This run uses the ASAP7 PDK with modified .lib files. The gates' delay, capacitance and power values were changed, so the results differ from those of the original ASAP7. The other PDK files (.lef, .gds, wire RC) are unchanged.

### src/rtl/fptd_pkg.sv
// rtl/fptd_pkg.sv - shared types and constants for the FPTD result voter
// Purpose: lane/word widths, voter state encoding and frame constants
//          used by fptd_result_voter and majority5.
// Ports:   none (package).
package fptd_pkg;

   localparam int W  = 6;   // error count / output word width
   localparam int NL = 5;   // redundant lanes, vote threshold is 3

   typedef logic [W-1:0]  err_t;
   typedef logic [NL-1:0] lane_mask_t;

   typedef enum logic [2:0] {
      IDLE,
      COLLECT,
      VOTE,
      EMIT0,
      EMIT1,
      EMIT2
   } voter_state_t;

   localparam err_t NO_MAJ_CODE  = 6'h3F;
   localparam err_t MISMATCH_SAT = 6'd63;

endpackage

### src/rtl/majority5.sv
// rtl/majority5.sv - combinational 3-of-5 majority vote over captured lanes
// Purpose: finds the value held by at least three present lanes and flags
//          every lane that is missing or disagrees with it.
// Ports:   vals        in   NL x W  captured lane values
//          present     in   NL      lane was captured
//          result      out  W       majority value, NO_MAJ_CODE when none
//          no_majority out  1       no value reached three votes
//          mask        out  NL      disagreeing or missing lanes
module majority5
   import fptd_pkg::*;
(
   input  logic [NL-1:0][W-1:0] vals,
   input  lane_mask_t           present,
   output err_t                 result,
   output logic                 no_majority,
   output lane_mask_t           mask
);

   // same[i][j]: lanes i and j are both present and hold equal values.
   // Only the upper triangle is computed; the lower one mirrors it.
   logic [NL-1:0][NL-1:0] same;

   always_comb begin
      same = '0;
      for (int i = 0; i < NL; i++) begin
         for (int j = i + 1; j < NL; j++) begin
            same[i][j] = present[i] && present[j] && (vals[i] == vals[j]);
            same[j][i] = same[i][j];
         end
      end
   end

   // A present lane that matches two other lanes holds a 3-vote value.
   // With five lanes only one distinct value can get there, so the
   // scan order does not matter.
   always_comb begin
      result      = NO_MAJ_CODE;
      no_majority = 1'b1;
      mask        = '0;
      for (int i = NL - 1; i >= 0; i--) begin
         if (present[i] && ($countones(same[i]) >= 2)) begin
            result      = vals[i];
            no_majority = 1'b0;
         end
      end
      for (int i = 0; i < NL; i++) begin
         mask[i] = no_majority || !present[i] || (vals[i] != result);
      end
   end

endmodule

### src/rtl/fptd_result_voter.sv
// rtl/fptd_result_voter.sv - majority voter and result framer for five FPTD engines
// Purpose: captures each engine's error count, votes, and emits a 3-word
//          frame {result, {no_majority, mask}, mismatch count}.
// Ports:   Clock       in   1        system clock
//          nReset      in   1        asynchronous active-low reset
//          Start       in   1        frame launch pulse
//          Valid_Data  in   NL       per-lane result valid
//          Errors      in   NL x W   per-lane error counts
//          DOut        out  W        frame word
//          DOutValid   out  1        high for each frame word
//          Busy        out  1        high outside IDLE
//          NoMajority  out  1        last vote found no 3-vote value
module fptd_result_voter
   import fptd_pkg::*;
#(
   parameter int TMAX = 255
)
(
   input  logic                 Clock,
   input  logic                 nReset,
   input  logic                 Start,
   input  logic [NL-1:0]        Valid_Data,
   input  logic [NL-1:0][W-1:0] Errors,
   output err_t                 DOut,
   output logic                 DOutValid,
   output logic                 Busy,
   output logic                 NoMajority
);

   localparam int              TW     = $clog2(TMAX + 1);
   localparam logic [TW-1:0]   T_LAST = TW'(TMAX - 1);

   voter_state_t         state, next_state;
   lane_mask_t           flags;
   logic [NL-1:0][W-1:0] cap_vals;
   logic [TW-1:0]        timer;
   lane_mask_t           mask_r;
   err_t                 mismatch_cnt;

   err_t                 vote_result;
   logic                 vote_no_maj;
   lane_mask_t           vote_mask;

   // Lanes whose valid arrives this cycle count as captured for the exit test,
   // so VOTE follows the last valid by exactly one cycle.
   logic                 all_in;
   assign all_in = &(flags | Valid_Data);

   majority5 u_majority5 (
      .vals        (cap_vals),
      .present     (flags),
      .result      (vote_result),
      .no_majority (vote_no_maj),
      .mask        (vote_mask)
   );

   always_ff @(posedge Clock or negedge nReset) begin
      if (!nReset) begin
         state <= IDLE;
      end else begin
         state <= next_state;
      end
   end

   always_comb begin
      next_state = state;
      case (state)
         IDLE:    if (Start) next_state = COLLECT;
         COLLECT: if (all_in || (timer == T_LAST)) next_state = VOTE;
         VOTE:    next_state = EMIT0;
         EMIT0:   next_state = EMIT1;
         EMIT1:   next_state = EMIT2;
         EMIT2:   next_state = IDLE;
         default: next_state = IDLE;
      endcase
   end

   // Output words are loaded one state ahead so DOut/DOutValid are
   // registered yet line up with the EMIT states.
   always_ff @(posedge Clock or negedge nReset) begin
      if (!nReset) begin
         flags        <= '0;
         cap_vals     <= '0;
         timer        <= '0;
         mask_r       <= '0;
         mismatch_cnt <= '0;
         DOut         <= '0;
         DOutValid    <= 1'b0;
         Busy         <= 1'b0;
         NoMajority   <= 1'b0;
      end else begin
         Busy      <= (next_state != IDLE);
         DOutValid <= 1'b0;
         case (state)
            IDLE: begin
               if (Start) begin
                  flags    <= '0;
                  cap_vals <= '0;
                  timer    <= '0;
               end
            end
            COLLECT: begin
               timer <= timer + 1'b1;
               for (int i = 0; i < NL; i++) begin
                  if (Valid_Data[i] && !flags[i]) begin
                     flags[i]    <= 1'b1;
                     cap_vals[i] <= Errors[i];
                  end
               end
            end
            VOTE: begin
               DOut       <= vote_result;
               DOutValid  <= 1'b1;
               NoMajority <= vote_no_maj;
               mask_r     <= vote_mask;
               if ((vote_mask != '0) && (mismatch_cnt != MISMATCH_SAT)) begin
                  mismatch_cnt <= mismatch_cnt + 1'b1;
               end
            end
            EMIT0: begin
               DOut      <= {NoMajority, mask_r};
               DOutValid <= 1'b1;
            end
            EMIT1: begin
               DOut      <= mismatch_cnt;
               DOutValid <= 1'b1;
            end
            default: ;
         endcase
      end
   end

endmodule

### config.mk
export PLATFORM = asap7
export DESIGN_NAME = fptd_result_voter
export DESIGN_NICKNAME = d
export VERILOG_FILES = /design/src/rtl/fptd_pkg.sv /design/src/rtl/majority5.sv /design/src/rtl/fptd_result_voter.sv
export SDC_FILE = /design/constraint.sdc
export NUM_CORES = 1
export LEC_CHECK = 0
export BUFFER_PORTS_ARGS = -buffer_cell BUFx4_ASAP7_75t_R
export CAP_MARGIN = 20
export CORE_MARGIN = 1.2
export CORE_UTILIZATION = 60
export CORNER = TC
export DETAILED_ROUTE_END_ITERATION = 10
export GPL_TIMING_DRIVEN = 0
export PLACE_DENSITY = 0.86
export SLEW_MARGIN = 20
export SYNTH_ARGS = -nofsm -noshare
export SYNTH_HDL_FRONTEND = slang
export SYNTH_SLANG_ARGS = --single-unit
export TC_NLDM_LIB_FILES = /design/modified/asap7sc7p5t_AO_RVT_TT_nldm_211120.lib /design/modified/asap7sc7p5t_INVBUF_RVT_TT_nldm_220122.lib /design/modified/asap7sc7p5t_OA_RVT_TT_nldm_211120.lib /design/modified/asap7sc7p5t_SIMPLE_RVT_TT_nldm_211120.lib /design/modified/asap7sc7p5t_SEQ_RVT_TT_nldm_220123.lib
### constraint.sdc
# times in ps, capacitances in fF
create_clock -name Clock -period 610 [get_ports Clock]
set_input_delay 0 -clock Clock [delete_from_list [all_inputs] [get_ports Clock]]
set_output_delay 0 -clock Clock [all_outputs]
set_load 1 [all_outputs]
### asap7_excerpts/config.mk
# From asap7/config.mk (excerpt)
# A value set with ?= is a default, which the design's own settings replace.
export DONT_USE_CELLS          = *x1p*_ASAP7* *xp*_ASAP7*
export DONT_USE_CELLS          += SDF* ICG*
export PLACE_DENSITY ?= 0.60
export MIN_ROUTING_LAYER       ?= M2
export MIN_CLK_ROUTING_LAYER   ?= M4
export MAX_ROUTING_LAYER       ?= M7
### asap7_excerpts/tech.lef
# From asap7/lef/asap7_tech_1x_201209.lef (excerpt)
LAYER M2
  TYPE ROUTING ;
  DIRECTION HORIZONTAL ;
  WIDTH 0.018 ;
  PITCH 0.045 0.036 ;
END M2
LAYER M3
  TYPE ROUTING ;
  DIRECTION VERTICAL ;
  PITCH 0.036 ;
  WIDTH 0.018 ;
END M3
LAYER M4
  TYPE ROUTING ;
  DIRECTION HORIZONTAL ;
  PITCH 0.048 ;
  WIDTH 0.024 ;
END M4
LAYER M5
  TYPE ROUTING ;
  DIRECTION VERTICAL ;
  PITCH 0.048 ;
  WIDTH 0.024 ;
END M5
LAYER M6
  TYPE ROUTING ;
  DIRECTION HORIZONTAL ;
  PITCH 0.064 ;
  WIDTH 0.032 ;
END M6
LAYER M7
  TYPE ROUTING ;
  DIRECTION VERTICAL ;
  PITCH 0.064 ;
  WIDTH 0.032 ;
  TYPE ROUTING ;
  DIRECTION VERTICAL ;
END M7
# From asap7/lef/asap7sc7p5t_28_R_1x_220121a.lef (excerpt)
SITE asap7sc7p5t
  CLASS CORE ;
  SIZE 0.054 BY 0.270 ;
END asap7sc7p5t
### asap7_excerpts/setRC.tcl
# From asap7/setRC.tcl (excerpt)
# kohm/um and fF/um, for estimates until the routed wires are extracted.
set_layer_rc -layer M2 -resistance 4.62311E-02 -capacitance 1.84542E-01
set_layer_rc -layer M3 -resistance 3.63251E-02 -capacitance 1.53955E-01
set_layer_rc -layer M4 -resistance 2.03083E-02 -capacitance 1.89434E-01
set_layer_rc -layer M5 -resistance 1.93005E-02 -capacitance 1.71593E-01
set_layer_rc -layer M6 -resistance 1.18619E-02 -capacitance 1.76146E-01
set_layer_rc -layer M7 -resistance 1.25311E-02 -capacitance 1.47030E-01
set_wire_rc -signal -resistance 3.23151E-02 -capacitance 1.73323E-01
set_wire_rc -clock -resistance 5.13971E-02 -capacitance 1.44549E-01
### asap7_excerpts/modified/cells.lib
/* Modified .lib (not the original ASAP7 values) */
/* An excerpt, not the whole library; the values are the modified ones that the flow read. Cells:
   for some kinds of gate, the type with the most total area after synthesis of the first run. It
   also covers part of the worst setup path after synthesis of the first run. Delay tables are given
   for some arcs of that path, cut to the rows and columns near its slews and loads. Of an arc's
   conditions, only those that set its delay on the path are kept. Further tables are examples, with
   their first few index points only. Units and nominal conditions, the same in each file, are given
   once. Other cells, attributes and tables are omitted. */
/* /design/modified/asap7sc7p5t_AO_RVT_TT_nldm_211120.lib (modified) */
library (asap7sc7p5t_AO_RVT_TT_nldm_211120) {
  delay_model : table_lookup;
  capacitive_load_unit (1,ff);
  leakage_power_unit : "1pW";
  time_unit : "1ps";
  voltage_unit : "1V";
  nom_voltage : 0.7;
  lu_table_template (delay_template_7x7_x1) {
    variable_1 : input_net_transition;
    variable_2 : total_output_net_capacitance;
  }
  power_lut_template (power_template_7x7_x1) {
    variable_1 : input_transition_time;
    variable_2 : total_output_net_capacitance;
  }
  cell (AO22x1_ASAP7_75t_R) {
    area : 0.13122;
    leakage_power () {
      value : 70.192;
    }
    pin (Y) {
      direction : output;
      function : "(A1 * A2) + (B1 * B2)";
      internal_power () {
        related_pin : "B2";
        when : "(!A1 * !A2 * B1)";
        rise_power (power_template_7x7_x1) {
          index_1 ("5, 10, 20");
          index_2 ("0.72, 1.44, 2.88");
          values ( \
            "0.103749, 0.108001, 0.112025", \
            "0.10092, 0.104738, 0.108852", \
            "0.0961387, 0.0986518, 0.102473" \
          );
        }
      }
    }
    pin (A1) {
      direction : input;
      capacitance : 0.321026;
    }
    pin (A2) {
      direction : input;
      capacitance : 0.351375;
    }
    pin (B1) {
      direction : input;
      capacitance : 0.341362;
    }
    pin (B2) {
      direction : input;
      capacitance : 0.36416;
    }
  }
  cell (AOI211x1_ASAP7_75t_R) {
    area : 0.17496;
    pin (Y) {
      direction : output;
      function : "(!A1 * !B * !C) + (!A2 * !B * !C)";
      timing () {
        related_pin : "B";
        timing_sense : negative_unate;
        timing_type : combinational;
        when : "(!A1 * A2 * !C)";
        cell_fall (delay_template_7x7_x1) {
          index_1 ("10, 20, 40");
          index_2 ("1.44, 2.88, 5.76");
          values ( \
            "14.3664, 19.8798, 30.7847", \
            "18.3855, 23.9211, 34.8225", \
            "24.709, 31.8026, 43.1892" \
          );
        }
      }
    }
    pin (A1) {
      direction : input;
      capacitance : 0.706363;
    }
    pin (A2) {
      direction : input;
      capacitance : 0.77835;
    }
    pin (B) {
      direction : input;
      capacitance : 0.757378;
    }
    pin (C) {
      direction : input;
      capacitance : 0.829203;
    }
  }
}
/* /design/modified/asap7sc7p5t_INVBUF_RVT_TT_nldm_220122.lib (modified) */
library (asap7sc7p5t_INVBUF_RVT_TT_nldm_211120) {
  lu_table_template (delay_template_7x7_x1) {
    variable_1 : input_net_transition;
    variable_2 : total_output_net_capacitance;
  }
  cell (BUFx6f_ASAP7_75t_R) {
    area : 0.1458;
    leakage_power () {
      value : 315.139;
    }
    pin (Y) {
      direction : output;
      function : "A";
      timing () {
        related_pin : "A";
        timing_sense : positive_unate;
        timing_type : combinational;
        cell_rise (delay_template_7x7_x1) {
          index_1 ("20, 40");
          index_2 ("2.88, 5.76, 11.52");
          values ( \
            "17.5557, 19.6977, 23.4721", \
            "21.9922, 24.1997, 28.0156" \
          );
        }
      }
    }
    pin (A) {
      direction : input;
      capacitance : 1.15476;
    }
  }
  cell (INVx1_ASAP7_75t_R) {
    area : 0.04374;
    leakage_power () {
      value : 37.3459;
    }
    pin (Y) {
      direction : output;
      function : "!A";
      timing () {
        related_pin : "A";
        timing_sense : negative_unate;
        timing_type : combinational;
        cell_rise (delay_template_7x7_x1) {
          index_1 ("5, 10, 20");
          index_2 ("0.72, 1.44");
          values ( \
            "5.87108, 8.36506", \
            "7.39446, 9.87351", \
            "9.85422, 12.9783" \
          );
        }
      }
    }
    pin (A) {
      direction : input;
      capacitance : 0.700519;
    }
  }
}
/* /design/modified/asap7sc7p5t_OA_RVT_TT_nldm_211120.lib (modified) */
library (asap7sc7p5t_OA_RVT_TT_nldm_211120) {
  lu_table_template (delay_template_7x7_x1) {
    variable_1 : input_net_transition;
    variable_2 : total_output_net_capacitance;
  }
  cell (OA211x2_ASAP7_75t_R) {
    area : 0.11664;
    pin (Y) {
      direction : output;
      function : "(A1 * B * C) + (A2 * B * C)";
      timing () {
        related_pin : "C";
        timing_sense : positive_unate;
        timing_type : combinational;
        when : "(A1 * A2 * B)";
        cell_fall (delay_template_7x7_x1) {
          index_1 ("20, 40");
          index_2 ("1.44, 2.88, 5.76, 11.52");
          values ( \
            "44.2092, 48.487, 55.2177, 66.5387", \
            "52.2627, 56.5342, 63.3062, 74.6419" \
          );
        }
      }
    }
    pin (A1) {
      direction : input;
      capacitance : 0.42464;
    }
    pin (A2) {
      direction : input;
      capacitance : 0.44971;
    }
    pin (B) {
      direction : input;
      capacitance : 0.342616;
    }
    pin (C) {
      direction : input;
      capacitance : 0.351875;
    }
  }
  cell (OAI21x1_ASAP7_75t_R) {
    area : 0.11664;
    leakage_power () {
      value : 103.663;
    }
    pin (Y) {
      direction : output;
      function : "(!A1 * !A2) + (!B)";
    }
    pin (A1) {
      direction : input;
      capacitance : 0.967788;
    }
    pin (A2) {
      direction : input;
      capacitance : 0.828672;
    }
    pin (B) {
      direction : input;
      capacitance : 1.0881;
    }
  }
}
/* /design/modified/asap7sc7p5t_SIMPLE_RVT_TT_nldm_211120.lib (modified) */
library (asap7sc7p5t_SIMPLE_RVT_TT_nldm_211120) {
  lu_table_template (delay_template_7x7_x1) {
    variable_1 : input_net_transition;
    variable_2 : total_output_net_capacitance;
  }
  power_lut_template (power_template_7x7_x1) {
    variable_1 : input_transition_time;
    variable_2 : total_output_net_capacitance;
  }
  cell (AND3x1_ASAP7_75t_R) {
    area : 0.08748;
    leakage_power () {
      value : 66.5016;
    }
    pin (Y) {
      direction : output;
      function : "(A * B * C)";
      timing () {
        related_pin : "A";
        timing_sense : positive_unate;
        timing_type : combinational;
        cell_rise (delay_template_7x7_x1) {
          index_1 ("5, 10");
          index_2 ("0.72, 1.44");
          values ( \
            "19.4938, 22.8602", \
            "20.6471, 24.0555" \
          );
        }
      }
    }
    pin (A) {
      direction : input;
      capacitance : 0.707706;
    }
    pin (B) {
      direction : input;
      capacitance : 0.663618;
    }
    pin (C) {
      direction : input;
      capacitance : 0.662748;
    }
  }
  cell (MAJx2_ASAP7_75t_R) {
    area : 0.13122;
    leakage_power () {
      value : 125.85;
    }
    pin (Y) {
      direction : output;
      function : "(A * B) + (A * C) + (B * C)";
      timing () {
        related_pin : "A";
        timing_sense : positive_unate;
        timing_type : combinational;
        cell_rise (delay_template_7x7_x1) {
          index_1 ("5, 10, 20");
          index_2 ("1.44, 2.88");
          values ( \
            "24.8594, 29.2706", \
            "26.5516, 30.9541", \
            "30.2623, 34.6476" \
          );
        }
      }
    }
    pin (A) {
      direction : input;
      capacitance : 0.519928;
    }
    pin (B) {
      direction : input;
      capacitance : 0.981108;
    }
    pin (C) {
      direction : input;
      capacitance : 0.834339;
    }
  }
  cell (NAND2x1_ASAP7_75t_R) {
    area : 0.08748;
    leakage_power () {
      value : 33.7571;
    }
    pin (Y) {
      direction : output;
      function : "(!A) + (!B)";
      timing () {
        related_pin : "A";
        timing_sense : negative_unate;
        timing_type : combinational;
        cell_rise (delay_template_7x7_x1) {
          index_1 ("5, 10, 20");
          index_2 ("0.72, 1.44, 2.88");
          values ( \
            "12.3487, 15.8761, 22.7561", \
            "14.3901, 18.0333, 24.8903", \
            "18.7433, 22.3179, 29.2598" \
          );
        }
      }
    }
    pin (A) {
      direction : input;
      capacitance : 1.11891;
    }
    pin (B) {
      direction : input;
      capacitance : 1.11907;
    }
  }
  cell (NOR2x1_ASAP7_75t_R) {
    area : 0.08748;
    leakage_power () {
      value : 50.0583;
    }
    pin (Y) {
      direction : output;
      function : "(!A * !B)";
    }
    pin (A) {
      direction : input;
      capacitance : 0.841142;
    }
    pin (B) {
      direction : input;
      capacitance : 0.854431;
    }
  }
  cell (NOR2x2_ASAP7_75t_R) {
    area : 0.1458;
    pin (Y) {
      direction : output;
      function : "(!A * !B)";
      timing () {
        related_pin : "A";
        timing_sense : negative_unate;
        timing_type : combinational;
        cell_rise (delay_template_7x7_x1) {
          index_1 ("20, 40");
          index_2 ("1.44, 2.88");
          values ( \
            "14.9064, 18.5459", \
            "18.4603, 22.8292" \
          );
        }
      }
    }
    pin (A) {
      direction : input;
      capacitance : 1.62186;
    }
    pin (B) {
      direction : input;
      capacitance : 1.7227;
    }
  }
  cell (OR3x1_ASAP7_75t_R) {
    area : 0.08748;
    leakage_power () {
      value : 48.4054;
    }
    pin (Y) {
      direction : output;
      function : "(A) + (B) + (C)";
    }
    pin (A) {
      direction : input;
      capacitance : 0.615169;
    }
    pin (B) {
      direction : input;
      capacitance : 0.575184;
    }
    pin (C) {
      direction : input;
      capacitance : 0.575482;
    }
  }
  cell (OR5x1_ASAP7_75t_R) {
    area : 0.11664;
    pin (Y) {
      direction : output;
      function : "(A) + (B) + (C) + (D) + (E)";
      timing () {
        related_pin : "E";
        timing_sense : positive_unate;
        timing_type : combinational;
        cell_fall (delay_template_7x7_x1) {
          index_1 ("5, 10, 20");
          index_2 ("0.72, 1.44");
          values ( \
            "45.8825, 50.4857", \
            "46.9954, 51.5615", \
            "48.8989, 53.4703" \
          );
        }
      }
    }
    pin (A) {
      direction : input;
      capacitance : 0.537327;
    }
    pin (B) {
      direction : input;
      capacitance : 0.488454;
    }
    pin (C) {
      direction : input;
      capacitance : 0.486726;
    }
    pin (D) {
      direction : input;
      capacitance : 0.487381;
    }
    pin (E) {
      direction : input;
      capacitance : 0.526182;
    }
  }
  cell (TIEHIx1_ASAP7_75t_R) {
    area : 0.04374;
    leakage_power () {
      value : 0.377038;
    }
    pin (H) {
      direction : output;
      function : "1";
    }
  }
  cell (XOR2x1_ASAP7_75t_R) {
    area : 0.17496;
    pin (Y) {
      direction : output;
      function : "(A * !B) + (!A * B)";
      timing () {
        related_pin : "A";
        timing_sense : positive_unate;
        timing_type : combinational;
        when : "!B";
        cell_fall (delay_template_7x7_x1) {
          index_1 ("10, 20");
          index_2 ("0.72, 1.44, 2.88");
          values ( \
            "20.9298, 22.6695, 25.5827", \
            "23.151, 24.9028, 27.8041" \
          );
        }
      }
    }
    pin (A) {
      direction : input;
      capacitance : 1.6709;
    }
    pin (B) {
      direction : input;
      capacitance : 1.67484;
    }
  }
  cell (XOR2x2_ASAP7_75t_R) {
    area : 0.16038;
    leakage_power () {
      value : 98.1109;
    }
    pin (Y) {
      direction : output;
      function : "(A * !B) + (!A * B)";
      internal_power () {
        related_pin : "B";
        when : "!A";
        rise_power (power_template_7x7_x1) {
          index_1 ("5, 10");
          index_2 ("1.44, 2.88, 5.76");
          values ( \
            "0.172311, 0.1777, 0.184589", \
            "0.169873, 0.175559, 0.182543" \
          );
        }
      }
    }
    pin (A) {
      direction : input;
      capacitance : 1.01292;
    }
    pin (B) {
      direction : input;
      capacitance : 1.06923;
    }
  }
}
/* /design/modified/asap7sc7p5t_SEQ_RVT_TT_nldm_220123.lib (modified) */
library (asap7sc7p5t_SEQ_RVT_TT_nldm_220123) {
  lu_table_template (delay_template_7x7) {
    variable_1 : input_net_transition;
    variable_2 : total_output_net_capacitance;
  }
  power_lut_template (passive_power_template_7x1) {
    variable_1 : input_transition_time;
  }
  cell (DFFASRHQNx1_ASAP7_75t_R) {
    area : 0.37908;
    leakage_power () {
      value : 199.103;
    }
    pin (QN) {
      direction : output;
      function : "IQN";
      timing () {
        related_pin : "CLK";
        timing_sense : non_unate;
        timing_type : rising_edge;
        cell_fall (delay_template_7x7) {
          index_1 ("5, 10, 20");
          index_2 ("0.72, 1.44, 2.88");
          values ( \
            "65.9185, 73.2476, 84.6923", \
            "68.075, 75.421, 86.8712", \
            "72.3054, 79.6533, 91.1058" \
          );
        }
      }
    }
    pin (CLK) {
      direction : input;
      capacitance : 0.50456;
      internal_power () {
        when : "(!D * !RESETN * !SETN * !QN)";
        rise_power (passive_power_template_7x1) {
          index_1 ("5, 10, 20");
          values ( \
            "0.19225, 0.190158, 0.186644" \
          );
        }
      }
    }
    pin (D) {
      direction : input;
      capacitance : 0.61223;
    }
    pin (RESETN) {
      direction : input;
      capacitance : 0.806371;
    }
    pin (SETN) {
      direction : input;
      capacitance : 1.1766;
    }
    ff (IQN,IQNN) {
      clear : "!SETN";
      clocked_on : "CLK";
      next_state : "!D";
      preset : "!RESETN";
    }
  }
}
(results with the modified .lib)
# After elaboration in Yosys (flattened, before gate mapping)
# Index checks and enable logic that the tools add are counted.
# classes
add_sub_neg	17
magnitude_cmp	5
eq_ne	27
muxes	31
n_bitwise	1
n_reduce_logical	61
# ops
op	count
32-bit by 1-bit adder with 32-bit output	6
32-bit by 3-bit >= comparator with 1-bit output, second input constant	5
1-bit by 32-bit adder with 32-bit output	2
6-bit == test	10
6-bit two-way mux	10
30-bit one-hot mux with 2 select lines	1
32-bit adder	1
1-bit logical AND	31
30-bit two-way mux	1
6-bit != test	5
6-bit one-hot mux with 3 select lines	1
8-bit one-hot mux with 2 select lines	1
3-bit one-hot mux with 5 select lines	1
3-bit AND reduction	5
1-bit by 1-bit adder with 2-bit output	6
2-bit != test, second input constant	6
1-bit logical OR	11
1-bit two-way mux	11
5-bit one-hot mux with 2 select lines	1
8-bit by 1-bit adder with 8-bit output, second input constant	1
8-bit == test, second input constant	1
8-bit two-way mux	1
6-bit by 1-bit adder with 6-bit output, second input constant	1
3-bit by 2-bit == test with 1-bit output, second input constant	2
14 further kinds	21
# word_totals
ff_bits	66
inputBits	38
output_inout_bits	9
wordCells	160

# Longest topological paths before layout
# Gate-level depths: netlist of the first run.
# depth
depth_word	16
depth_mapped	12
mapped_depth_nobuf	10

# By module
# A second synthesis of the first run with hierarchy kept.
# hier_totals
cells_unflattened	583
hier_area_um2	79.607
# by_module_without_submodules
mod	instances	cells_each	area_each_um2	seq_area_each_um2
fptd_result_voter	1	310	47.166	25.019
majority5	1	273	32.440	0.000

# Worst setup path before layout of the first run
# OpenSTA, ideal clock, no wires.
# synth_path
path_kind	reg-to-reg
startpoint	register cap_vals[13] (netlist name)
endpoint	register mask_r[4]
setup_ps	10.7
arrival_ps	464.2
t_required_ps	599.3
slack_ps	135.0
stages_incl_launch_ff	13
n_path_buf	2
period_less_slack_ps	475.0
path_cell_list	DFFASRHQNx1 -> BUFx6f -> XOR2x1 -> OR5x1 -> OR4x1 -> OA211x2 -> NOR2x2 -> BUFx6f -> AOI211x1 -> AOI21x1 -> XNOR2x2 -> OR5x1 -> OA21x2
# synth_via
elab_chain_len	13
word_cells_on_any_way	44
classes_between	13 x add/sub; 5 x order compare; 5 x eq/ne; 10 x mux; 11 x reduce/logical
# synth_lines
item	line	text
start, declared	fptd_result_voter.sv:35	logic [NL-1:0][W-1:0] cap_vals;
start signal, assigned by index	fptd_result_voter.sv:107	cap_vals[i] <= Errors[i];
branches (longest 12 deep; another with 32-bit by 1-bit adder with 32-bit output)	n/a	
1-bit logical OR (*)	majority5.sv:47	mask[i] = no_majority || !present[i] || (vals[i] != result);
end signal, assigned	fptd_result_voter.sv:115	mask_r <= vote_mask;
end, declared	fptd_result_voter.sv:37	lane_mask_t mask_r;
# Every way passes the cells marked *.
# A chain may end at the register's enable or synchronous reset.

# Worst setup path after layout of the first run
# layout_path
startpoint	register cap_vals[14] (netlist name)
endpoint	register mask_r[4]
# Same word-level chain as after synthesis.

# Cells and area after synthesis of the first run, for the excerpt's cell types
# synth_cells_by_type
cell_type	count	area_um2
DFFASRHQNx1	66	25.019
XOR2x2	47	7.538
AO22x1	25	3.280
OAI21x1	24	2.799
INVx1	57	2.493
BUFx6f	16	2.333
OR3x1	23	2.012
NAND2x1	16	1.400
NOR2x1	16	1.400
AND3x1	15	1.312
OR5x1	9	1.050
OA211x2	5	0.583
AOI211x1	3	0.525
MAJx2	4	0.525
XOR2x1	2	0.350
NOR2x2	1	0.146
TIEHIx1	1	0.044
other types (26)	185	21.870
total	515	74.679

# Worst setup path after synthesis of the first run, arc by arc
# OpenSTA, ideal clock, no wires.
# synth_launch
path_kind	reg-to-reg
launch_clk_at_ps	0.0
# synth_path_arcs
cell_type	arc	edges	input_slew_ps	fanout	output_load_fF	arc_delay_ps	t_out_ps
DFFASRHQNx1	CLK to QN	rise to fall	0.0	1	1.15	68.2	68.2
BUFx6f	A to Y	fall to fall	31.7	8	7.57	25.2	93.3
XOR2x1	A to Y	fall to fall	12.4	1	0.53	21.0	114.3
OR5x1	E to Y	fall to fall	9.1	1	0.59	46.0	160.3
OR4x1	D to Y	fall to fall	15.9	4	2.27	47.2	207.5
OA211x2	C to Y	fall to fall	25.0	4	3.30	51.5	258.9
NOR2x2	A to Y	fall to rise	23.0	3	2.15	17.3	276.2
BUFx6f	A to Y	rise to rise	20.0	10	7.36	20.8	297.0
AOI211x1	B to Y	rise to fall	13.5	3	2.67	20.5	317.5
AOI21x1	B to Y	fall to rise	55.2	4	3.46	42.0	359.5
XNOR2x2	B to Y	rise to fall	53.1	1	0.49	36.2	395.7
OR5x1	C to Y	fall to fall	7.8	1	0.51	42.7	438.4
OA21x2	A2 to Y	fall to fall	14.7	1	0.61	25.8	464.2
# synth_capture
arrival_ps	464.2
t_required_ps	599.3
slack_ps	135.0

(results with the modified .lib)
==> reports/qor.csv, run 1 <==
metric,value,unit
peakVddDrop,5.85,mV
cts.sinks,66,
finalSetupTns,0,ps
dp_hpwl,1.15,mm
grt_start_max_net_pins,67,
pin_count,47,
crit_fanout,10,
slew_headroom,66.1,%
die-area,184,um2
critPathCaptureType,flip-flop,
ys_seq_elements,66,
total_leakage_power,48.0,nW
fin_crit,525,ps
m3_usage,23.8,%
finalWirelength,1.64,mm
powerDensity,9050,mW/mm2
reg2regPathDepth,12,
maxCapViolations,0,
arrival,575,ps
nNetsFinal,774,
yosysMostFrequentCell,DFFASRHQNx1,
syn_avg_cell_area,0.145,um2
outcome,"finished, final reports clean",
rsz0062_at_grt,false,
gr-total-overflow,0,
yosys_warnings,1,
setup_violations,0,
r2r-end,mask_r[4],
min_period_over_period,86.0,%
final_cells,820,
place_ws,104,ps
crit_required,660,ps
ff2ff_setup_slack,85,ps
synth_top_area_share,33.5,%
routed_via_density,7.04,
clockBufferDepth,2,
antennaDiodeCount,0,
finalClockSkew,4.11,ps
synthArstFlopShare,100,%
hold_slack,2.32,ps
clk_pin_slew,23,ps
drt-pass1-iter-count,5,
fmax,1.91,GHz
synth_top_area_cell,DFFASRHQNx1,
grt_pass1_wl,2.65,mm
startpoint_type,flip-flop,
synthTopCellsByCount,"DFFASRHQNx1, INVx1, XOR2x2, XNOR2x2",
min_path_type,in2reg,
drive_gt1_share,48.2,%
postCtsSetupBuffers,0,
initial_core_util,62.5,%
utilization,78.0,%
synth_cells,515,
place.gp.congestion,0.633,
drtIter0Drc,206,
yosysSeqAreaShare,33.5,%
grt_pass1_vias,5334,
placed_cells,706,
hold_viol,0,
yosysUniqueCellTypes,43,
avgRoutedWirePerCell,2.00,um
cts_tree,done,
criticalPathCategory,reg2reg,
htree_levels,3,
worst_pin_slew,108,ps
io_buffer_count,46,
worstSkewPairLatency,57,ps
coreArea,120,um2
slew_violations,0,
grtUsageTotal,11.4,%
synth_area_leaders,"DFFASRHQNx1, XOR2x2, XNOR2x2, AO22x1, OAI21x1",
r2r-start,cap_vals[14],
drcViolationCount,0,
gr-usage-m4,2.17,%
setup_slack,85.3,ps
die_h,13.6,um
cts-root-buf,BUFx4,
drtAntennaViolNets,0,
synth_area,74.7,um2
num_rows,40,
busiest_layer,M2,
grtUsagem2,25.6,%
syn2layout_area_growth,25.0,%
vias,5775,
cts_made_buffers,9,
endpoint,mask_r[4],
dieWidth,13.6,um
synth-main-ff-cell,DFFASRHQNx1,
startpoint,cap_vals[14],
power by group:
group,total [mW],switching [mW],internal (mW)
registers,0.179,0.0360,0.143
clock network,0.0741,0.0551,0.0190
logic,0.591,0.308,0.283
total,0.845,0.399,0.445
placed cells by master, fill, tap and decap left out, types with 3 or more instances in the layout:
cell type,instances
XOR2x2,47
OR4x1,14
MAJx2,4
OA211x2,5
BUFx4f,9
BUFx3,6
AND5x1,5
NOR2x1,16
OA31x2,5
AO21x1,14
INVx1,57
OAI22x1,5
OAI21x1,24
AND3x1,15
OR3x1,23
AO22x1,25
AO32x1,5
XNOR2x2,30
AND2x2,12
OR2x2,10
OA21x2,25
AND4x1,3
AOI21x1,9
AOI211x1,3
OR5x1,9
BUFx2,114
BUFx4,55
AO222x2,3
NOR3x1,3
TIEHIx1,66
NAND2x1,16
DFFASRHQNx1,66
BUFx6f,16
worst min path at each step:
stage                  end    from  cells past startpoint
2_1_floorplan         Busy  nReset                      0
3_3_place_gp   cap_vals[7]  nReset                      1
3_5_place_dp   cap_vals[7]  nReset                      1
4_1_cts           state[0]   Start                      4
5_1_grt           state[0]   Start                      4
6_report          state[0]   Start                      4
layout make-up:
cell class	instances	area (um2)
multi-input combinational	344	42.0
tap	80	2.33
tie	66	2.89
sequential	66	25.0
clock inverter	6	0.525
fill	564	26.2
inverter	57	2.49
buffer	47	5.07
clock buffer	9	0.919
timing repair buffer	145	12.0
state kept, by name, indices dropped and copies added, names as in the netlist:
name          flops
state             3
timer             8
mismatch_cnt      6
flags             5
mask_r            5
DOut              6
DOutValid         1
Busy              1
NoMajority        1
cap_vals         30
layer usage:
layer / wire (um) / part of all wire [%]
M4: 171 / 10
M5: 58 / 3.5
M6: 0 / 0
M7: 0 / 0
M3: 836 / 51
M2: 573 / 35
through the flow:
| stage | total power, mW | cell area [um2] |
|---|---|---|
| 2_1_floorplan | 0.655 | 77.5 |
| 3_3_place_gp | 0.720 | 84.5 |
| 3_5_place_dp | 0.731 | 84.5 |
| 4_1_cts | 0.834 | 93.3 |
| 5_1_grt | 0.876 | 93.3 |
| 6_report | 0.845 | 93.3 |
critical path, cell delays in order (launching register included):
cell and delay, ps:
DFFASRHQNx1 81, BUFx6f 26, XOR2x2 24, OR5x1 48, OR4x1 52, OA211x2 56, NOR2x2 19, BUFx6f 22
AOI211x1 24, AOI21x1 52, XNOR2x2 39, OR5x1 44, OA21x2 26
kinds of logic (layout without fill, tap and decap cells):
group	Yosys count	count (layout)	synth area share, %
XOR/XNOR	79	79	17.0
other	1	66	0.0586
AO/OA/AOI/OAI	130	130	21.7
buffers and inverters	104	264	10.1
flip-flops	66	66	33.5
AND/OR/NAND/NOR	131	131	16.9
adder cells (fa/ha/maj)	4	4	0.703
repair_timing:
item	CTS	global route
hold endpoints to repair	99	0
setup endpoints to repair	0	0
hold buffers	99	0
Power figures use the tool's default switching activity.
==> run 2, diff against run 1 <==
- CORE_UTILIZATION: 60 -> 50
- CTS_CLUSTER_SIZE: default -> 40
- GPL_ROUTABILITY_DRIVEN: default -> 0
- PLACE_DENSITY: 0.86 -> 0.74
(results with the modified .lib)
==> run 2 against run 1 <==
  * Utilization is 13 points lower
  * Count of clock-buffer cells in the layout unchanged
  * Critical endpoint unchanged
  * Clock skew shrank 0.38 ps
  * Via count is 1.9% lower
  * Sequential cell count stayed put
  * Critical path depth stayed put
  * Hold slack better by 0.39 ps
  * Non-clock buffer count rose by 1
  * Worst setup slack improved by 4.1 ps
  * Die area rose by 16%
==> reports/qor.csv, run 2 (synthesis results as in run 1) <==
metric,value,unit,change
outcome,"finished, final reports clean",,unchanged
fmax,1.92,GHz,was 1.91 GHz
num_rows,44,,was 40
grt_start_max_net_pins,67,,unchanged
nNetsFinal,775,,was 774
worstSkewPairLatency,57,ps,about the same
clockBufferDepth,2,,unchanged
crit_fanout,10,,unchanged
antennaDiodeCount,0,,unchanged
grtUsageTotal,9.73,%,was 11.4%
min_path_type,in2reg,,unchanged
drt-pass1-iter-count,4,,was 5
fillers,783,,was 564
total_leakage_power,48.1,nW,was 48.0 nW
crit_required,661,ps,was 660 ps
final_cell_mix,"BUFx2, DFFASRHQNx1, TIEHIx1, INVx1, BUFx4",,unchanged
dp_hpwl,1.20,mm,was 1.15 mm
rsz0062_at_grt,false,,unchanged
critPathTopFamily,simple AND/OR/NAND/NOR gates,,unchanged
setup_violations,0,,unchanged
r2r-start,cap_vals[14],,unchanged
critPathBufInv,2,,unchanged
peakVddDrop,2.29,mV,was 5.85 mV
routed_via_density,6.83,,was 7.04
drtIter0Drc,73,,was 206
crit_path_max_incr_delay,81,ps,about the same
critPathCaptureType,flip-flop,,unchanged
drive_gt1_share,48.3,%,was 48.2%
postCtsSetupBuffers,0,,unchanged
startpoint,cap_vals[14],,unchanged
vias,5666,,was 5775
coreArea,144,um2,was 120 um2
total_power,0.841,mW,was 0.845 mW
hold_end,state[0],,unchanged
die-area,214,um2,was 184 um2
gr-total-overflow,0,,unchanged
cts-root-buf,BUFx4,,unchanged
cp_slowest_cell,DFFASRHQNx1,,unchanged
wl_m2,613,um,was 573 um
pin_count,47,,unchanged
worst_pin_slew,125,ps,was 108 ps
fin_crit,521,ps,was 525 ps
arrival,571,ps,was 575 ps
finalSetupTns,0,ps,unchanged
crit_chain,"BUFx6f, XOR2x2, OR5x1, OR4x1, OA211x2, NOR2x2, BUFx6f, AOI211x1, AOI21x1, XNOR2x2, OR5x1, OA21x2",,unchanged
cts.sinks,66,,unchanged
wl_m4,128,um,was 171 um
dieWidth,14.6,um,was 13.6 um
slew_violations,0,,unchanged
cts_tree,done,,unchanged
final_common_cell,BUFx2,,unchanged
avgRoutedWirePerCell,1.99,um,was 2.00 um
grt_pass1_vias,5325,,was 5334
seq_area,25.0,um2,unchanged
reg_top3,"cap_vals: 30 flops, timer: 8 flops",,unchanged
reg2regPathDepth,12,,unchanged
largest_register_ffs,30,,unchanged
ff2ff_setup_slack,89,ps,was 85 ps
maxCapViolations,0,,unchanged
initial_core_util,51.7,%,was 62.5%
io_buffer_count,46,,unchanged
die_h,14.6,um,was 13.6 um
slew_headroom,61.0,%,was 66.1%
drcViolationCount,0,,unchanged
min_period_over_period,85.3,%,was 86.0%
grt_pass1_wl,2.61,mm,was 2.65 mm
min_path_cells,5,,was 4
regMostFlops,cap_vals,,unchanged
finalClockSkew,3.74,ps,was 4.11 ps
cts_made_buffers,9,,unchanged
startpoint_type,flip-flop,,unchanged
htree_levels,3,,unchanged
syn2layout_area_growth,25.4,%,was 25.0%
finalWirelength,1.65,mm,was 1.64 mm
criticalPathCategory,reg2reg,,unchanged
drtAntennaViolNets,0,,unchanged
hold_viol,0,,unchanged
powerDensity,8980,mW/mm2,was 9050 mW/mm2
r2r-end,mask_r[4],,unchanged
worstHoldStart,Valid_Data[3],,was Start
wl_m3,856,um,was 836 um
multi_input_area,42.0,um2,unchanged
clk_pin_slew,22,ps,was 23 ps
run 2: cell count changes in the layout (fill, tap and decap cells not counted), sizes merged:
cell / change
BUF: +1
run 2: metrics by stage:
step | util [%] | area (um2) | instances | hold WS [ps] | worst slack [ps]
6_report | 64.9 | 93.6 | 829 | 2.71 | 89.4
4_1_cts | 64.9 | 93.6 | 829 | 2.01 | 93.2
3_3_place_gp | 58.7 | 84.8 | 714 | 20.3 | 104
5_1_grt | 64.9 | 93.6 | 829 | 0.116 | 79.0
2_1_floorplan | - | 77.5 | 580 | -26.7 | 135
3_5_place_dp | 58.7 | 84.8 | 714 | 21.8 | 98.7
run 2: worst max path at each step:
stage / endpoint / slack (ps) / cells past startpoint
after floorplan: mask_r[4] / 135 / 12
after global placement: mask_r[4] / 104 / 12
after CTS: mask_r[4] / 93 / 12
after detailed placement: mask_r[4] / 99 / 12
final: mask_r[4] / 89 / 12
after global routing: mask_r[4] / 79 / 12
run 2: tightest hold or removal path, delay by kind of cell:
family	cells	cell delay (ps)
buf+inv	2	23
compound gates	3	56
run 2: per-layer routing:
layer / up-vias / track usage [%] / share of wire (%)
M7: - / 0 / 0
M6: 0 / 0 / 0
M5: 0 / 3.02 / 3.0
M4: 45 / 1.91 / 7.8
M3: 328 / 20.8 / 52
M2: 3154 / 21.3 / 37
M1: 2139 / - / -
run 2: report_power, final:
| part | switching, mW | internal [mW] |
|---|---|---|
| Sequential | 0.0362 | 0.143 |
| Clock | 0.0540 | 0.0189 |
| Combinational | 0.305 | 0.283 |
| Total | 0.395 | 0.445 |
run 2: cell type report:
class / instances / share of cell area [%]
multi-input combinational: 344 / 44.9
sequential: 66 / 26.7
timing repair buffer: 146 / 12.9
buffer: 47 / 5.42
tie: 66 / 3.08
tap: 88 / 2.74
inverter: 57 / 2.66
clock buffer: 9 / 0.981
clock inverter: 6 / 0.561
run 2: what timing repair did:
action | CTS | global route
endpoints found under the setup margin | 0 | 0
endpoints found under the hold margin | 100 | 0
hold buffers | 100 | 0
==> run 3, diff against run 2 <==
- SYNTH_HIERARCHICAL: default -> 1
- SYNTH_MINIMUM_KEEP_SIZE: default -> 0
(results with the modified .lib)
==> run 3 against run 2 <==
  * Via count increased by 17%
  * Register-to-register slack worse by 170 ps
  * Critical path depth grew 8
  * First-iteration DRC count is 37% higher
  * Cell count is 14% higher
  * Sequential cell count stayed put
  * Sequential power is 12% lower
  * Die area rose by 5.5%
  * Synthesized cell count rose by 13%
  * Critical path type unchanged
  * The flow now finishes with violations (hold timing, setup timing)
==> reports/qor.csv, run 3 <==
metric,value,unit,change
outcome,finished with violations,,"was finished, final reports clean"
violations,"hold timing, setup timing",,
routed_via_density,7.00,,was 6.83
maxUsedRoutingLayer,M5,,unchanged
peakVddDrop,2.63,mV,was 2.29 mV
r2r-start,cap_vals[20],,was cap_vals[14]
drt-pass1-iter-count,4,,unchanged
startpoint_type,flip-flop,,unchanged
avgRoutedWirePerCell,2.07,um,was 1.99 um
ys_seq_elements,66,,unchanged
slew_violations,0,,unchanged
slew_headroom,49.4,%,was 61.0%
synth_top_area_cell,DFFASRHQNx1,,unchanged
synth_area,79.6,um2,was 74.7 um2
hold_viol,1,,was 0
maxCapViolations,0,,unchanged
cts.sinks,66,,unchanged
p_int,0.426,mW,was 0.445 mW
placed_cells,786,,was 714
num_rows,46,,was 44
yosysSeqAreaShare,31.4,%,was 33.5%
endpoint,mismatch_cnt[1],,was mask_r[4]
synth_top_area_share,31.4,%,was 33.5%
cts_tree,done,,unchanged
rsz0062_at_grt,true,,was false
place_ws,-116,ps,was 98.7 ps
critPathCaptureType,flip-flop,,unchanged
min_path_type,in2async,,was in2reg
wl_m2,647,um,was 613 um
hold_slack,-0.486,ps,was 2.71 ps
total_leakage_power,59.1,nW,was 48.1 nW
dp_hpwl,1.31,mm,was 1.20 mm
drtAntennaViolNets,0,,unchanged
reg2regPathDepth,20,,was 12
drcViolationCount,0,,unchanged
startpoint,cap_vals[20],,was cap_vals[14]
utilization,66.5,%,was 64.9%
setup_violations,6,,was 0
multi_input_area,46.6,um2,was 42.0 um2
vias,6625,,was 5666
powerDensity,7930,mW/mm2,was 8980 mW/mm2
crit_required,649,ps,was 661 ps
htree_levels,3,,unchanged
synth-main-ff-cell,DFFASRHQNx1,,unchanged
wl_m3,1.04,mm,was 856 um
drive_gt1_share,46.8,%,was 48.3%
setup_slack,-81.0,ps,was 89.4 ps
final_common_cell,BUFx2,,unchanged
largest_register_ffs,30,,unchanged
pin_count,47,,unchanged
grt_pass1_vias,6093,,was 5325
clockBufferDepth,2,,unchanged
worstSkewPairLatency,58,ps,was 57 ps
criticalPathCategory,reg2reg,,unchanged
fillers,745,,was 783
grtUsageTotal,10.5,%,was 9.73%
fin_crit,691,ps,was 521 ps
switching_share,48.1,%,was 47.0%
finalWirelength,1.96,mm,was 1.65 mm
coreArea,156,um2,was 144 um2
yosys_warnings,33,,was 1
fmax,1.45,GHz,was 1.92 GHz
yosysUniqueCellTypes,45,,was 43
total_power,0.821,mW,was 0.841 mW
syn_avg_cell_area,0.137,um2,was 0.145 um2
die-area,226,um2,was 214 um2
cts_made_buffers,9,,unchanged
arrival,730,ps,was 571 ps
r2r-end,mismatch_cnt[1],,was mask_r[4]
grt_pass1_wl,3.05,mm,was 2.61 mm
pwr-share-clk,9.2,%,was 8.7%
initial_core_util,51.2,%,was 51.7%
clk_pin_slew,23,ps,was 22 ps
drtIter0Drc,100,,was 73
place_area,89.9,um2,was 84.8 um2
wl_m4,215,um,was 128 um
die_h,15.0,um,was 14.6 um
final_cell_mix,"BUFx2, INVx1, DFFASRHQNx1, TIEHIx1, XNOR2x2",,"was BUFx2, DFFASRHQNx1, TIEHIx1, INVx1, BUFx4"
combPwrFrac,71.5,%,was 70.0%
finalClockSkew,4.47,ps,was 3.74 ps
grt_start_max_net_pins,67,,unchanged
synth_area_leaders,"DFFASRHQNx1, XNOR2x2, AO21x1, INVx1, NOR3x1",,"was DFFASRHQNx1, XOR2x2, XNOR2x2, AO22x1, OAI21x1"
finalSetupTns,-430,ps,was 0 ps
yosysMostFrequentCell,INVx1,,was DFFASRHQNx1
seq_area,25.0,um2,unchanged
syn2layout_area_growth,30.0,%,was 25.4%
min_period_over_period,113,%,was 85.3%
antennaDiodeCount,0,,unchanged
stdcell_area,104,um2,was 93.6 um2
worst_pin_slew,162,ps,was 125 ps
regMostFlops,cap_vals,,unchanged
io_buffer_count,46,,unchanged
final_cells,947,,was 829
p_sw,0.395,mW,about the same
reg_top3,"cap_vals: 30 flops, timer: 8 flops",,unchanged
cts-root-buf,BUFx4,,unchanged
gr-total-overflow,0,,unchanged
synthTopCellsByCount,"INVx1, DFFASRHQNx1, XNOR2x2, AO21x1, BUFx3",,"was DFFASRHQNx1, INVx1, XOR2x2, XNOR2x2"
p_seq_share,19.3,%,was 21.4%
synth_cells,583,,was 515
crit_fanout,6,,was 10
dieWidth,15.0,um,was 14.6 um
nNetsFinal,891,,was 775
ff2ff_setup_slack,-81,ps,was 89 ps
synthArstFlopShare,100,%,unchanged
==> run 3: timing repair <==
action | in CTS | in global routing
pin swaps | 13 | 6
hold buffers | 101 | 0
setup buffers | 27 | 17
cloned | 0 | 0
endpoints found under the setup margin | 8 | 6
hold endpoints to repair | 100 | 0
==> run 3: worst min-delay path by stage <==
| stage | from | end | slack [ps] | cells after the start |
|---|---|---|---|---|
| after floorplan | nReset | Busy | -27 | 0 |
| after CTS | Errors[2] | cap_vals[2] | 6 | 5 |
| after global placement | nReset | mismatch_cnt[4] | 22 | 1 |
| after global routing | nReset | mismatch_cnt[5] | 2 | 6 |
| after detailed placement | nReset | mismatch_cnt[5] | 22 | 1 |
| final | nReset | mismatch_cnt[5] | -0.5 | 6 |
==> run 3: cell families (layout without fill, tap and decap cells) <==
logic type | count (synthesis) | count (layout) | share of synthesized area (%)
AOI/OAI and AO/OA | 157 | 157 | 23.8
xor gates and xnor gates | 73 | 73 | 14.8
adders and majority gates | 5 | 5 | 1.10
buffers and inverters | 139 | 346 | 10.4
DFF | 66 | 66 | 31.4
other | 1 | 66 | 0.0549
and+or+nand+nor | 142 | 142 | 18.4
==> run 3: power by group through the flow <==
stage,logic [mW],clock network (mW),registers (mW)
global placement,0.499,0,0.161
finish,0.587,0.0757,0.158
global route,0.610,0.0804,0.161
detailed placement,0.507,0,0.163
floorplan,0.439,0,0.159
CTS,0.561,0.0759,0.158
==> run 3: worst max-delay path, cell delays in order (launching register included) <==
cell	delay, ps
DFFASRHQNx1	80
INVx1	13
BUFx6f	19
BUFx6f	15
INVx1	13
OA211x2	31
AND4x2	40
INVx1	13
FAx1	58
BUFx3	26
BUFx3	17
AO211x2	25
OA211x2	39
AO21x1	28
AO222x2	48
OR5x1	41
OR4x1	38
OR5x1	42
AND4x2	29
AND3x4	28
XNOR2x2	24
==> run 3: per-layer routing <==
metal,GRT usage [%],vias to the layer above
M7,0,-
M6,0,0
M5,2.71,0
M4,2.77,59
M3,22.4,486
M2,23.3,3614
M1,-,2466
==> run 3: layout make-up <==
type / instances / area share (%)
Clock inverter: 6 / 0.465
Clock buffer: 10 / 1.00
Buffer: 46 / 4.46
Multi-Input combinational cell: 377 / 45.0
Inverter: 93 / 3.97
Tap cell: 92 / 2.59
Tie cell: 66 / 2.79
Timing Repair Buffer: 191 / 15.6
Sequential cell: 66 / 24.2
